===== config.mk =====
export PLATFORM = asap7
export DESIGN_NAME = fetch_stage
export DESIGN_NICKNAME = d
export VERILOG_FILES = /design/src/rtl/fetch_stage.sv
export SDC_FILE = /design/constraint.sdc
export NUM_CORES = 1
export LEC_CHECK = 0
export BUFFER_PORTS_ARGS = -buffer_cell BUFx2_ASAP7_75t_R
export CAP_MARGIN = 25
export CORE_MARGIN = 1.5
export CORE_UTILIZATION = 45
export CORNER = TC
export CTS_BUF_LIST = BUFx8_ASAP7_75t_R
export CTS_CLUSTER_DIAMETER = 50
export CTS_CLUSTER_SIZE = 28
export DETAILED_ROUTE_END_ITERATION = 16
export PLACE_DENSITY = 0.68
export SLEW_MARGIN = 10
export SYNTH_ARGS = -nofsm -noshare
export SYNTH_HDL_FRONTEND = slang
export SYNTH_SLANG_ARGS = --single-unit

===== constraint.sdc =====
# times in ps, capacitances in fF
create_clock -name clk -period 325 [get_ports clk]
set_clock_uncertainty 20 [all_clocks]
set_input_delay 32.5 -clock clk [delete_from_list [all_inputs] [get_ports clk]]
set_output_delay 32.5 -clock clk [all_outputs]
set_load 2 [all_outputs]

===== src/rtl/fetch_stage.sv =====
// rtl/fetch_stage.sv - RV32I instruction-fetch stage with one-entry stall buffer
// Owns the PC, keeps at most one imem request in flight and squashes wrong-path responses on redirect.
module fetch_stage #(
  parameter logic [31:0] RESET_PC  = 32'h0000_0000,
  parameter logic [31:0] NOP_INSTR = 32'h0000_0013
) (
  input  logic        clk,
  input  logic        rst,
  output logic        imem_req,
  output logic [31:0] imem_addr,
  input  logic        imem_gnt,
  input  logic        imem_rvalid,
  input  logic [31:0] imem_rdata,
  input  logic        stall_in,
  input  logic        redirect_valid,
  input  logic [31:0] redirect_addr,
  output logic        valid_out,
  output logic [31:0] instruction_out,
  output logic [31:0] pre_address_out
);

  typedef enum logic {S_ISSUE, S_WAIT} state_t;

  state_t      state, state_next;
  logic [31:0] pc, pc_next;
  logic [31:0] req_pc;
  logic        kill, kill_next;
  logic        buf_valid;
  logic [31:0] buf_instr, buf_addr;
  logic        grant, accept, deliver;

  assign grant   = imem_req & imem_gnt;
  assign accept  = (state == S_WAIT) & imem_rvalid;
  assign deliver = accept & ~kill & ~redirect_valid;

  always_comb begin
    state_next = state;
    pc_next    = pc;
    kill_next  = kill;
    imem_req   = 1'b0;
    imem_addr  = pc;
    case (state)
      S_ISSUE: begin
        imem_req = rst & ~buf_valid;
        if (grant) begin
          state_next = S_WAIT;
          pc_next    = pc + 32'd4;
          kill_next  = 1'b0;
        end
      end
      S_WAIT: begin
        if (accept) begin
          state_next = S_ISSUE;
          kill_next  = 1'b0;
        end
      end
      default: state_next = S_ISSUE;
    endcase
    // A grant in the redirect cycle is wrong-path, as is any response still owed in WAIT.
    if (redirect_valid) begin
      pc_next = redirect_addr & 32'hFFFF_FFFC;
      if (state == S_ISSUE) kill_next = grant;
      else                  kill_next = ~accept;
    end
  end

  always_ff @(posedge clk) begin
    if (!rst) begin
      state           <= S_ISSUE;
      pc              <= RESET_PC;
      req_pc          <= RESET_PC;
      kill            <= 1'b0;
      buf_valid       <= 1'b0;
      buf_instr       <= NOP_INSTR;
      buf_addr        <= RESET_PC;
      valid_out       <= 1'b0;
      instruction_out <= NOP_INSTR;
      pre_address_out <= RESET_PC;
    end else begin
      state <= state_next;
      pc    <= pc_next;
      kill  <= kill_next;
      if (grant) req_pc <= pc;
      if (redirect_valid) begin
        valid_out       <= 1'b0;
        instruction_out <= NOP_INSTR;
        buf_valid       <= 1'b0;
      end else if (stall_in) begin
        if (deliver) begin
          buf_valid <= 1'b1;
          buf_instr <= imem_rdata;
          buf_addr  <= req_pc;
        end
      end else if (buf_valid) begin
        valid_out       <= 1'b1;
        instruction_out <= buf_instr;
        pre_address_out <= buf_addr;
        buf_valid       <= 1'b0;
      end else if (deliver) begin
        valid_out       <= 1'b1;
        instruction_out <= imem_rdata;
        pre_address_out <= req_pc;
      end else begin
        valid_out       <= 1'b0;
        instruction_out <= NOP_INSTR;
      end
    end
  end

endmodule


# Word-level counts from Yosys, hierarchy flattened
# Index checks and enable logic that the tools add are counted.
[classes]
addsub = 1
n_eq_ne = 3
muxes = 18
n_bitwise = 12
reduce_logical = 9
[op_table]
columns = ["operator", "n"]
rows = [
  ["32-bit two-way mux", 7],
  ["32-bit by 3-bit adder with 32-bit output (second input constant)", 1],
  ["1-bit two-way mux", 9],
  ["1-bit inverter", 7],
  ["2-bit AND reduction", 3],
  ["3-bit AND reduction", 2],
  ["1-bit AND", 5],
  ["1-bit case mux with 2 select lines", 2],
  ["2-bit nonzero test", 2],
  ["3-bit by 2-bit != test with 1-bit output (second input constant)", 1],
  ["3-bit != test (second input constant)", 1],
  ["3-bit OR reduction", 1],
  ["2-bit != test (second input constant)", 1],
  ["2-bit OR reduction", 1],
]
[totals]
ff_bits = 196
word_cells = 54

# Depth between registers and ports, before layout
# Gate-level depths: netlist (run 1).
[depth]
ltp_word = 7
mapped_depth = 7

# Worst setup path before layout (run 1)
# OpenSTA, ideal clock, no wires.
[synth_timing]
kind = "flip-flop to flip-flop"
startpoint = "register state"
endpoint = "register instruction_out[25]"
setup_time_ps = 20.1
arrival_ps = 264.8
required_time_ps = 284.9
slack_ps = 20.1
stages_incl_launch_ff = 8
period_less_slack_ps = 304.9
path_cell_list = "DFFHQNx1 -> INVx1 -> AND4x1 -> AND2x2 -> BUFx2 -> BUFx2 -> AO221x1 -> OA211x2"
[synth_via]
elab_chain_len = 5
[synth_rtl]
columns = ["element", "line_no", "text"]
rows = [
  ["from (decl)", "24", "state_t state, state_next;"],
  ["from (signal assigned)", "80", "state <= state_next;"],
  ["1-bit AND", "33", "assign accept = (state == S_WAIT) & imem_rvalid;"],
  ["1-bit AND (2 in a row)", "34", "assign deliver = accept & ~kill & ~redirect_valid;"],
  ["32-bit two-way mux", "99", "end else if (deliver) begin"],
  ["32-bit two-way mux", "94", "end else if (buf_valid) begin"],
  ["to (signal assigned)", "96", "instruction_out <= buf_instr;"],
  ["to (signal assigned)", "101", "instruction_out <= imem_rdata;"],
  ["to (decl)", "18", "output logic [31:0] instruction_out,"],
]
# Every way passes these cells.
# A chain may end at the register's enable or synchronous reset.

# Worst setup path in the final report (run 1)
[layout_timing]
startpoint = "register state"
endpoint = "register buf_instr[24]"
[layout_via]
elab_chain_len = 4
[layout_rtl]
columns = ["element", "line_no", "text"]
rows = [
  ["1-bit AND", "33", ""],
  ["1-bit AND (2 in a row)", "34", ""],
  ["3-bit AND reduction (no source line)", "-", ""],
  ["to (signal assigned)", "91", "buf_instr <= imem_rdata;"],
  ["to (decl)", "29", "logic [31:0] buf_instr, buf_addr;"],
]
# Every way passes these cells.

==> results of run 1 <==
## metrics by stage
| step | hold WS [ps] | utilization, % | setup slack (ps) | std cells | setup TNS (ps) |
|---|---|---|---|---|---|
| floorplan | 19.8 | - | 20.1 | 1014 | 0 |
| global placement | 38.3 | 50.9 | 15.0 | 1244 | 0 |
| detailed placement | 38.4 | 50.9 | 13.0 | 1244 | 0 |
| CTS | 0.120 | 55.6 | 10.4 | 1378 | 0 |
| global route | 0.450 | 55.6 | 4.58 | 1380 | 0 |
| finish | 3.15 | 55.6 | -8.12 | 1380 | -57.0 |
## Yosys cell counts (2+ instances only)
cell and instances:
DFFHQNx1 188, INVx1 163, OA211x2 151, NAND2x1 124
BUFx2 86, NOR2x1 48, AO21x1 43, AO221x1 31
OR3x1 26, OR2x2 19, OR4x1 18, AND3x1 16
AO32x1 16, AND2x2 15, OA21x2 14, AO22x1 11
OAI21x1 10, XNOR2x2 5, AND4x1 3, OR5x1 3
XNOR2x1 3, AND5x1 2, AO211x2 2, BUFx3 2
BUFx6f 2
## layout make-up
type | count | area (sq um)
sequential | 188 | 54.8
clock inverter | 13 | 2.33
multi-input combinational | 568 | 59.0
timing repair buffer | 304 | 23.7
fill | 1464 | 123
inverter | 163 | 7.13
tie | 4 | 0.175
clock buffer | 18 | 3.15
tap | 122 | 3.56
## power breakdown
part | switching (mW) | internal (mW) | total, mW | leakage (nW)
sequential | 0.0129 | 0.710 | 0.723 | 41.6
combinational | 0.0904 | 0.0956 | 0.186 | 95.7
clock | 0.277 | 0.218 | 0.495 | 6.28
## worst paths after layout
path / depth (start not counted) / end / slack (ps) / start
setup / recovery: 6 / buf_instr[24]$_SDFFE_PN0P_ / -8 / state$_SDFF_PN0_
hold / removal: 4 / imem_addr[5]$_SDFFE_PN0P_ / 3 / redirect_addr[5]
setup reg to reg: 6 / buf_instr[24]$_SDFFE_PN0P_ / -8 / state$_SDFF_PN0_
hold reg to reg: 2 / valid_out$_SDFFE_PP0N_ / 48 / valid_out$_SDFFE_PP0N_
## worst max-delay path, delay by kind of cell (launching register included)
family	cells	cell delay [ps]
and+or+nand+nor	3	102
AOI/OAI and AO/OA	1	32
DFF	1	64
buffers and inverters	2	56
## cell families (layout without fill, tap and decap cells)
family	after synthesis	after routing	synth area share [%]
AO/OA/AOI/OAI	281	281	25.5
AND/OR/NAND/NOR	279	279	19.6
buffers and inverters	254	498	10.9
flip-flops	188	188	42.9
XOR/XNOR	8	8	1.04
other	1	4	0.0342
## state kept, by name, indices dropped and copies added (netlist names)
| name | cells |
|---|---|
| buf_instr | 32 |
| instruction_out | 32 |
| buf_addr | 30 |
| imem_addr | 30 |
| pre_address_out | 30 |
| req_pc | 30 |
| buf_valid | 1 |
| kill | 1 |
| state | 1 |
| valid_out | 1 |
## metal layers
| metal | track usage (%) | up-vias | share of wire (%) |
|---|---|---|---|
| M7 | 0 | - | 0 |
| M6 | 0 | 0 | 0 |
| M5 | 2.38 | 0 | 4.0 |
| M4 | 2.48 | 107 | 10 |
| M3 | 14.7 | 610 | 43 |
| M2 | 22.1 | 5129 | 43 |
| M1 | - | 3892 | - |
==> metrics.txt, run 1 <==
status finished, violations left; failing checks setup timing; Hold Crit Class in -> reg; Final Instance Area 154 sq um; DR WL M4 293 um; GP Congestion 0.545; max-slew violation count 0; Power, Total 1.40 mW; async set or reset register ratio after synthesis 0%; Post-Syn Instances 1011; clk sinks 188; highest clock rate 3000 MHz; P&R area growth vs syn 20.4%; Setup violations, final 12; Ys Warns 1; post-CTS setup buffers 0; DRT iter0 DRCs 350; Die Width 19.9 um; top cell type's share of synthesized area 42.9%; WL final 2.80 mm; clock latency on the worst-skew pair 65 ps; drt first pass iters 4; Hold-fix buffers, CTS 103; Startpoint Class register; Worst-Margin Slew 258 ps; maximum VDD drop 4.00 mV; Avg WL per Cell 2.03 um; Leak Pwr 144 nW; remaining global-route overflow 0; CTS buffer count 17; Crit path arrival time 366 ps; core area 277 sq um; H-tree levels 4; Final ANT Viol Nets 0; commonest non-fill, non-tap cell in the layout BUFx2; top_reg_cell synth DFFHQNx1; nets 1316; top post-synthesis cells by area DFFHQNx1 43%, OA211x2 14%, NAND2x1 8.5%, INVx1 5.6%, BUFx2 4.9%; M3 routed WL 1.19 mm; hpwl dp 1.89 mm; drt drc 0; Post-Syn Area 128 sq um; WL M2 1.20 mm; Crit Path Category reg -> reg; Crit. End Element register; ANT cells 0; post-route minimum period 333 ps; data required time of the worst path 358 ps; vias per inst 7.06; # rows 61; die area 394 sq um; cell chain of the critical path INVx1, AND4x1, NAND2x1, BUFx6f, NAND2x1, OA211x2; post_cts resized 0; pwr dens 9120 nW/um^2; crit-path max cell delay 64 ps; Die H 19.9 um; IO Pins 168; Starting Density 46.2%; Max-Cap Viols 0; most frequent cells in the layout 265 x BUFx2, 187 x DFFHQNx1, 163 x INVx1; final hold violation count 0; fin worst setup slack -8.12 ps; syn_area_per_cell 0.126 sq um; critical-path maximum fanout 64; unrepaired setup endpoints after global routing false; vias in the first global route 8653; max-slew headroom at the worst pin 19.4%; global-route wire length before repair 4.37 mm; via count 9738; root buffer cell BUFx8; largest net degree at the start of global routing 138; Cell Area, Placed 141 sq um; Global Route Usage Sum 8.46%; critical path's slowest cell DFFHQNx1; CTS tree done; IO buf count 161; Reg clk slew, reported paths 21 ps; Yosys reg bits 188; fin crit share 102%; Synth cell types 35; sequential area share after synthesis 42.9%; Crit path top cell by count NAND2x1; Clock Path Buffers 2; Yosys top cell by area DFFHQNx1; fraction of final layout cells sized beyond drive strength 1 43.5%
Note: power is estimated with default switching activity, not from simulation.
==> run 2: changes to the inputs <==
--- a/config.mk
+++ b/config.mk
@@ -15,6 +15,7 @@
 export CTS_CLUSTER_SIZE = 28
 export DETAILED_ROUTE_END_ITERATION = 16
 export PLACE_DENSITY = 0.68
+export REMOVE_ABC_BUFFERS = 1
 export SLEW_MARGIN = 10
 export SYNTH_ARGS = -nofsm -noshare
 export SYNTH_HDL_FRONTEND = slang
==> run 2 against run 1 <==
Compared with the run above:
- the flow now finishes without violations
- clock power is 2% higher
- final cell count is 0.29% higher
- sequential share of layout area rose by 0.088 points
- first-iteration DRC count grew 4.0%
- fmax grew 7.8%
- register-to-register slack improved by 24 ps
- critical path type unchanged
- worst hold slack lost 1.3 ps
- non-clock buffer count is 3 higher
- via count up 2.4%
- count of clock-buffer cells in the layout down 1
- critical endpoint is now imem_addr[21]$_SDFFE_PN0P_
- largest cell class unchanged
==> metrics.txt, run 2 (synthesis results as in run 1) <==
biggest regs buf_instr: 32 flops, instruction_out: 32 flops (unchanged); P&R area growth vs syn 20.1% (was 20.4%); clk sinks 188 (unchanged); largest net degree at the start of global routing 67 (was 138); highest clock rate 3240 MHz (was 3000 MHz); pre-CTS WS 21.8 ps (was 13.0 ps); hpwl dp 1.97 mm (was 1.89 mm); Starting Density 46.2% (unchanged); vias in the first global route 8921 (was 8653); max-slew headroom at the worst pin 54.3% (was 19.4%); Crit. End Element register (unchanged); M3 routed WL 1.32 mm (was 1.19 mm); Setup violations, final 0 (was 12); Seq pwr share 51.0% (was 51.5%); Net Sw Frac 28.1% (was 27.1%); Leak Pwr 143 nW (was 144 nW); Net Switching 0.397 mW (was 0.380 mW); Hold-fix buffers, CTS 101 (was 103); WL final 2.89 mm (was 2.80 mm); cell count after placement 1247 (was 1244); vias per inst 7.21 (was 7.06); post_cts resized 0 (unchanged); DR WL M4 290 um (was 293 um); H-tree levels 4 (unchanged); via count 9976 (was 9738); # rows 61 (unchanged); drt first pass iters 4 (unchanged); fraction of final layout cells sized beyond drive strength 1 43.6% (was 43.5%); CTS buffer count 17 (unchanged); commonest non-fill, non-tap cell in the layout BUFx2 (unchanged); critical-path maximum fanout 8 (was 64); Startpoint Class register (unchanged); post-route minimum period 309 ps (was 333 ps); Logic pwr share 13.2% (was 13.3%); core area 277 sq um (unchanged); GP Congestion 0.558 (was 0.545); fin worst setup slack 16.0 ps (was -8.12 ps); unrepaired setup endpoints after global routing false (unchanged); drt drc 0 (unchanged); Final ANT Viol Nets 0 (unchanged); CTS tree done (unchanged); final cell count without fillers 1384 (was 1380); WL M2 1.15 mm (was 1.20 mm); data required time of the worst path 365 ps (was 358 ps); Avg WL per Cell 2.09 um (was 2.03 um); root buffer cell BUFx8 (unchanged); P_int 1.02 mW (about the same); final hold violation count 0 (unchanged); ANT cells 0 (unchanged); remaining global-route overflow 0 (unchanged); max-slew violation count 0 (unchanged); Clk pwr share 35.8% (was 35.2%); IO Pins 168 (unchanged); status finished, final reports clean (was finished, violations left); Global Route Usage Sum 8.78% (was 8.46%); Die H 19.9 um (unchanged); nets 1319 (was 1316); fin crit share 95.1% (was 102%); most frequent cells in the layout 265 x BUFx2, 187 x DFFHQNx1, 164 x INVx1 (was 265 x BUFx2, 187 x DFFHQNx1, 163 x INVx1); pwr dens 9220 nW/um^2 (was 9120 nW/um^2); Hold Crit Class in -> reg (unchanged); global-route wire length before repair 4.49 mm (was 4.37 mm); final core occ 55.5% (was 55.6%); clock latency on the worst-skew pair 67 ps (was 65 ps); Worst-Margin Slew 146 ps (was 258 ps); IO buf count 161 (unchanged); die area 394 sq um (unchanged); Reg clk slew, reported paths 22 ps (was 21 ps); Die Width 19.9 um (unchanged); DRT iter0 DRCs 364 (was 350); Clock Path Buffers 2 (unchanged); Crit Path Category reg -> reg (unchanged); Crit path arrival time 349 ps (was 366 ps); Max-Cap Viols 0 (unchanged); post-CTS setup buffers 0 (unchanged); maximum VDD drop 3.15 mV (was 4.00 mV); Power, Total 1.42 mW (was 1.40 mW)
==> run 2: cell types whose count changed in the layout (fill, tap and decap cells not counted), sizes merged <==
| cell | delta |
|---|---|
| BUF | +2 |
| INV | +4 |
| CKINVDC | -2 |
==> run 2: critical path: stages (launching register included) <==
cell	delay, ps
DFFHQNx1	61
OR4x1	56
BUFx3	32
OR2x2	36
OR3x1	41
XNOR2x1	24
AO32x1	31
==> run 2: metrics by stage <==
stage | hold WS (ps) | area [sq um] | TNS [ps]
2_1_floorplan | 15.6 | 121 | -50075
3_3_place_gp | 43.3 | 141 | 0
3_5_place_dp | 43.2 | 141 | 0
4_1_cts | 0.0876 | 153 | 0
5_1_grt | 0.217 | 154 | 0
6_report | 1.81 | 154 | 0
==> run 2: power groups by stage <==
stage	clock network, mW	logic (mW)	registers (mW)
final	0.507	0.187	0.723
after global routing	0.530	0.196	0.724
after CTS	0.511	0.186	0.723
after detailed placement	0	0.165	0.751
after global placement	0	0.164	0.750
after floorplan	0	0.0975	0.754
==> run 2: layout make-up <==
type                    count  area [sq um]
clock buffers              17          2.97
clock inverters            15          2.22
fillers                  1430           123
inverters                 163          7.13
multi-input cells         568          59.0
flip-flops and latches    188          54.8
well taps                 122          3.56
tie cells                   4         0.175
repair buffers            307          23.6
==> run 2: path summary, 6_finish.rpt <==
| kind | slack [ps] | start | to | depth (start not counted) |
|---|---|---|---|---|
| max | 16 | imem_addr[4]$_SDFFE_PN0P_ | imem_addr[21]$_SDFFE_PN0P_ | 6 |
| min | 2 | imem_rdata[1] | instruction_out[1]$_SDFFE_PP1N_ | 5 |
| max reg2reg | 16 | imem_addr[4]$_SDFFE_PN0P_ | imem_addr[21]$_SDFFE_PN0P_ | 6 |
| min reg2reg | 48 | valid_out$_SDFFE_PP0N_ | valid_out$_SDFFE_PP0N_ | 2 |
==> run 2: layer usage <==
metal,vias up,share of wire (%),GRT usage (%)
M2,5335,40,21.2
M3,611,46,16.7
M4,129,10,2.46
M5,0,4.5,2.66
M7,-,0,0
M1,3901,-,-
M6,0,0,0
==> run 3: changes to the inputs <==
--- a/config.mk
+++ b/config.mk
@@ -7,14 +7,16 @@
 export LEC_CHECK = 0
 export BUFFER_PORTS_ARGS = -buffer_cell BUFx2_ASAP7_75t_R
 export CAP_MARGIN = 25
-export CORE_MARGIN = 1.5
+export CORE_MARGIN = 1
 export CORE_UTILIZATION = 45
 export CORNER = TC
 export CTS_BUF_LIST = BUFx8_ASAP7_75t_R
 export CTS_CLUSTER_DIAMETER = 50
 export CTS_CLUSTER_SIZE = 28
 export DETAILED_ROUTE_END_ITERATION = 16
+export HOLD_SLACK_MARGIN = 6.0
 export PLACE_DENSITY = 0.68
+export RECOVER_POWER = 100
 export REMOVE_ABC_BUFFERS = 1
 export SLEW_MARGIN = 10
 export SYNTH_ARGS = -nofsm -noshare
==> run 3 against run 2 <==
Compared with the run above:
- fmax shrank 1.9%
- sequential power about the same
- combinational power barely moved
- routed wire length down 3.8%
- largest power group unchanged
==> metrics.txt, run 3 (synthesis results as in run 1) <==
root buffer cell BUFx8 (unchanged); IO buf count 161 (unchanged); r2r startpoint buf_valid$_SDFFE_PP0P_ (was imem_addr[4]$_SDFFE_PN0P_); Starting Density 45.5% (was 46.2%); vias in the first global route 9211 (was 8921); Global Route Usage Sum 9.50% (was 8.78%); post-route minimum period 315 ps (was 309 ps); Hold Crit Class in -> reg (unchanged); highest clock rate 3170 MHz (was 3240 MHz); Final ANT Viol Nets 0 (unchanged); H-tree levels 4 (unchanged); Fin Hold WS 7.88 ps (was 1.81 ps); final core occ 55.2% (was 55.5%); GP Congestion 0.555 (was 0.558); data required time of the worst path 358 ps (was 365 ps); max-slew headroom at the worst pin 45.9% (was 54.3%); status finished, final reports clean (unchanged); DRT iter0 DRCs 332 (was 364); Reg area 54.8 sq um (about the same); clk sinks 188 (unchanged); Max-Cap Viols 0 (unchanged); fillcell total 1492 (was 1430); die area 356 sq um (was 394 sq um); Reg clk slew, reported paths 21 ps (was 22 ps); max-slew violation count 0 (unchanged); flop2flop setup slack 10 ps (was 16 ps); maximum VDD drop 4.08 mV (was 3.15 mV); Setup violations, final 0 (unchanged); Crit Path Category reg -> reg (unchanged); Startpoint Class register (unchanged); hpwl dp 1.86 mm (was 1.97 mm); hold-critical path depth 4 (was 5); core area 281 sq um (was 277 sq um); pwr dens 9030 nW/um^2 (was 9220 nW/um^2); vias per inst 7.02 (was 7.21); drt drc 0 (unchanged); critical-path maximum fanout 11 (was 8); hold path startpoint redirect_addr[31] (was imem_rdata[1]); Die Width 18.9 um (was 19.9 um); CTS buffer count 17 (unchanged); nets 1343 (was 1319); post_cts resized 0 (unchanged); WL final 2.78 mm (was 2.89 mm); clock latency on the worst-skew pair 66 ps (was 67 ps); Hold Path End imem_addr[31]$_SDFFE_PN0P_ (was instruction_out[1]$_SDFFE_PP1N_); global-route wire length before repair 4.46 mm (was 4.49 mm); Clock Path Buffers 2 (unchanged); Leak Pwr 142 nW (was 143 nW); fin crit share 97.0% (was 95.1%); Hold-fix buffers, CTS 128 (was 101); ANT cells 0 (unchanged); Worst R2R Path Depth 5 (was 6); via count 9904 (was 9976); reg-to-reg critical path endpoint req_pc[4]$_SDFFE_PN0P_ (was imem_addr[21]$_SDFFE_PN0P_); commonest non-fill, non-tap cell in the layout BUFx2 (unchanged); drt first pass iters 5 (was 4); remaining global-route overflow 0 (unchanged); Avg WL per Cell 1.97 um (was 2.09 um); Worst-Margin Slew 173 ps (was 146 ps); # rows 62 (was 61); Crit. End Element register (unchanged); CTS tree done (unchanged); Crit path arrival time 348 ps (was 349 ps); Multi-input gate area 59.0 sq um (about the same); most frequent cells in the layout 312 x BUFx2, 188 x DFFHQNx1, 163 x INVx1 (was 265 x BUFx2, 187 x DFFHQNx1, 164 x INVx1); largest net degree at the start of global routing 120 (was 67); fraction of final layout cells sized beyond drive strength 1 44.5% (was 43.6%); biggest regs buf_instr: 32 flops, instruction_out: 32 flops (unchanged); P&R area growth vs syn 21.4% (was 20.1%); unrepaired setup endpoints after global routing false (unchanged); Die H 18.9 um (was 19.9 um); post-CTS setup buffers 0 (unchanged); final hold violation count 0 (unchanged); IO Pins 168 (unchanged)
==> run 3: cell types whose count changed in the layout (fill, tap and decap cells not counted), sizes merged <==
cell | previous run | this run
BUF | 324 | 348
CKINVDC | 2 | 6
INV | 176 | 172
==> run 3: per-layer routing <==
metal	up-vias	track usage, %	routed length (um)	part of all wire (%)
M6	0	0	0	0
M2	5225	22.3	1100	40
M5	0	3.39	128	4.6
M1	3949	-	-	-
M4	147	2.40	245	8.8
M7	-	0	0	0
M3	583	18.4	1300	47
==> run 3: worst max-delay path: stages (launching register included) <==
cell and delay [ps]:
DFFHQNx1 78, AND4x1 63, BUFx2 43, BUFx2 42, OR2x2 27, OA211x2 25
==> run 3: where the power goes <==
| group | internal, mW | switching (mW) | total [mW] |
|---|---|---|---|
| Clock | 0.208 | 0.283 | 0.491 |
| Combinational | 0.0962 | 0.0901 | 0.186 |
| Sequential | 0.710 | 0.0139 | 0.724 |
| Total | 1.01 | 0.387 | 1.40 |
==> run 3: cell type report <==
type	instances	area share, %
clock buffer	17	1.92
clock inverter	15	1.81
inverter	163	4.59
multi-input combinational	568	38.0
sequential	188	35.3
tap	124	2.33
tie	4	0.113
timing repair buffer	331	15.9
==> run 3: worst max-delay path by stage <==
stage	start	endpoint	cells past startpoint
final	buf_valid$_SDFFE_PP0P_	req_pc[4]$_SDFFE_PN0P_	5
after global routing	buf_valid$_SDFFE_PP0P_	req_pc[5]$_SDFFE_PN0P_	5
after CTS	imem_addr[4]$_SDFFE_PN0P_	imem_addr[21]$_SDFFE_PN0P_	6
after detailed placement	imem_addr[4]$_SDFFE_PN0P_	imem_addr[31]$_SDFFE_PN0P_	6
after global placement	imem_addr[4]$_SDFFE_PN0P_	imem_addr[31]$_SDFFE_PN0P_	6
after floorplan	buf_valid$_SDFFE_PP0P_	imem_addr[5]$_SDFFE_PN0P_	5
==> run 3: through the flow <==
step                TNS [ps]  setup slack [ps]  total power, mW  instances  cell area [sq um]
floorplan             -50075              -327            0.852        923                121
global placement           0              18.1            0.914       1250                141
detailed placement         0              16.5            0.915       1250                141
CTS                        0              15.2             1.41       1410                156
global route               0              4.57             1.44       1410                155
finish                     0              9.90             1.40       1410                155
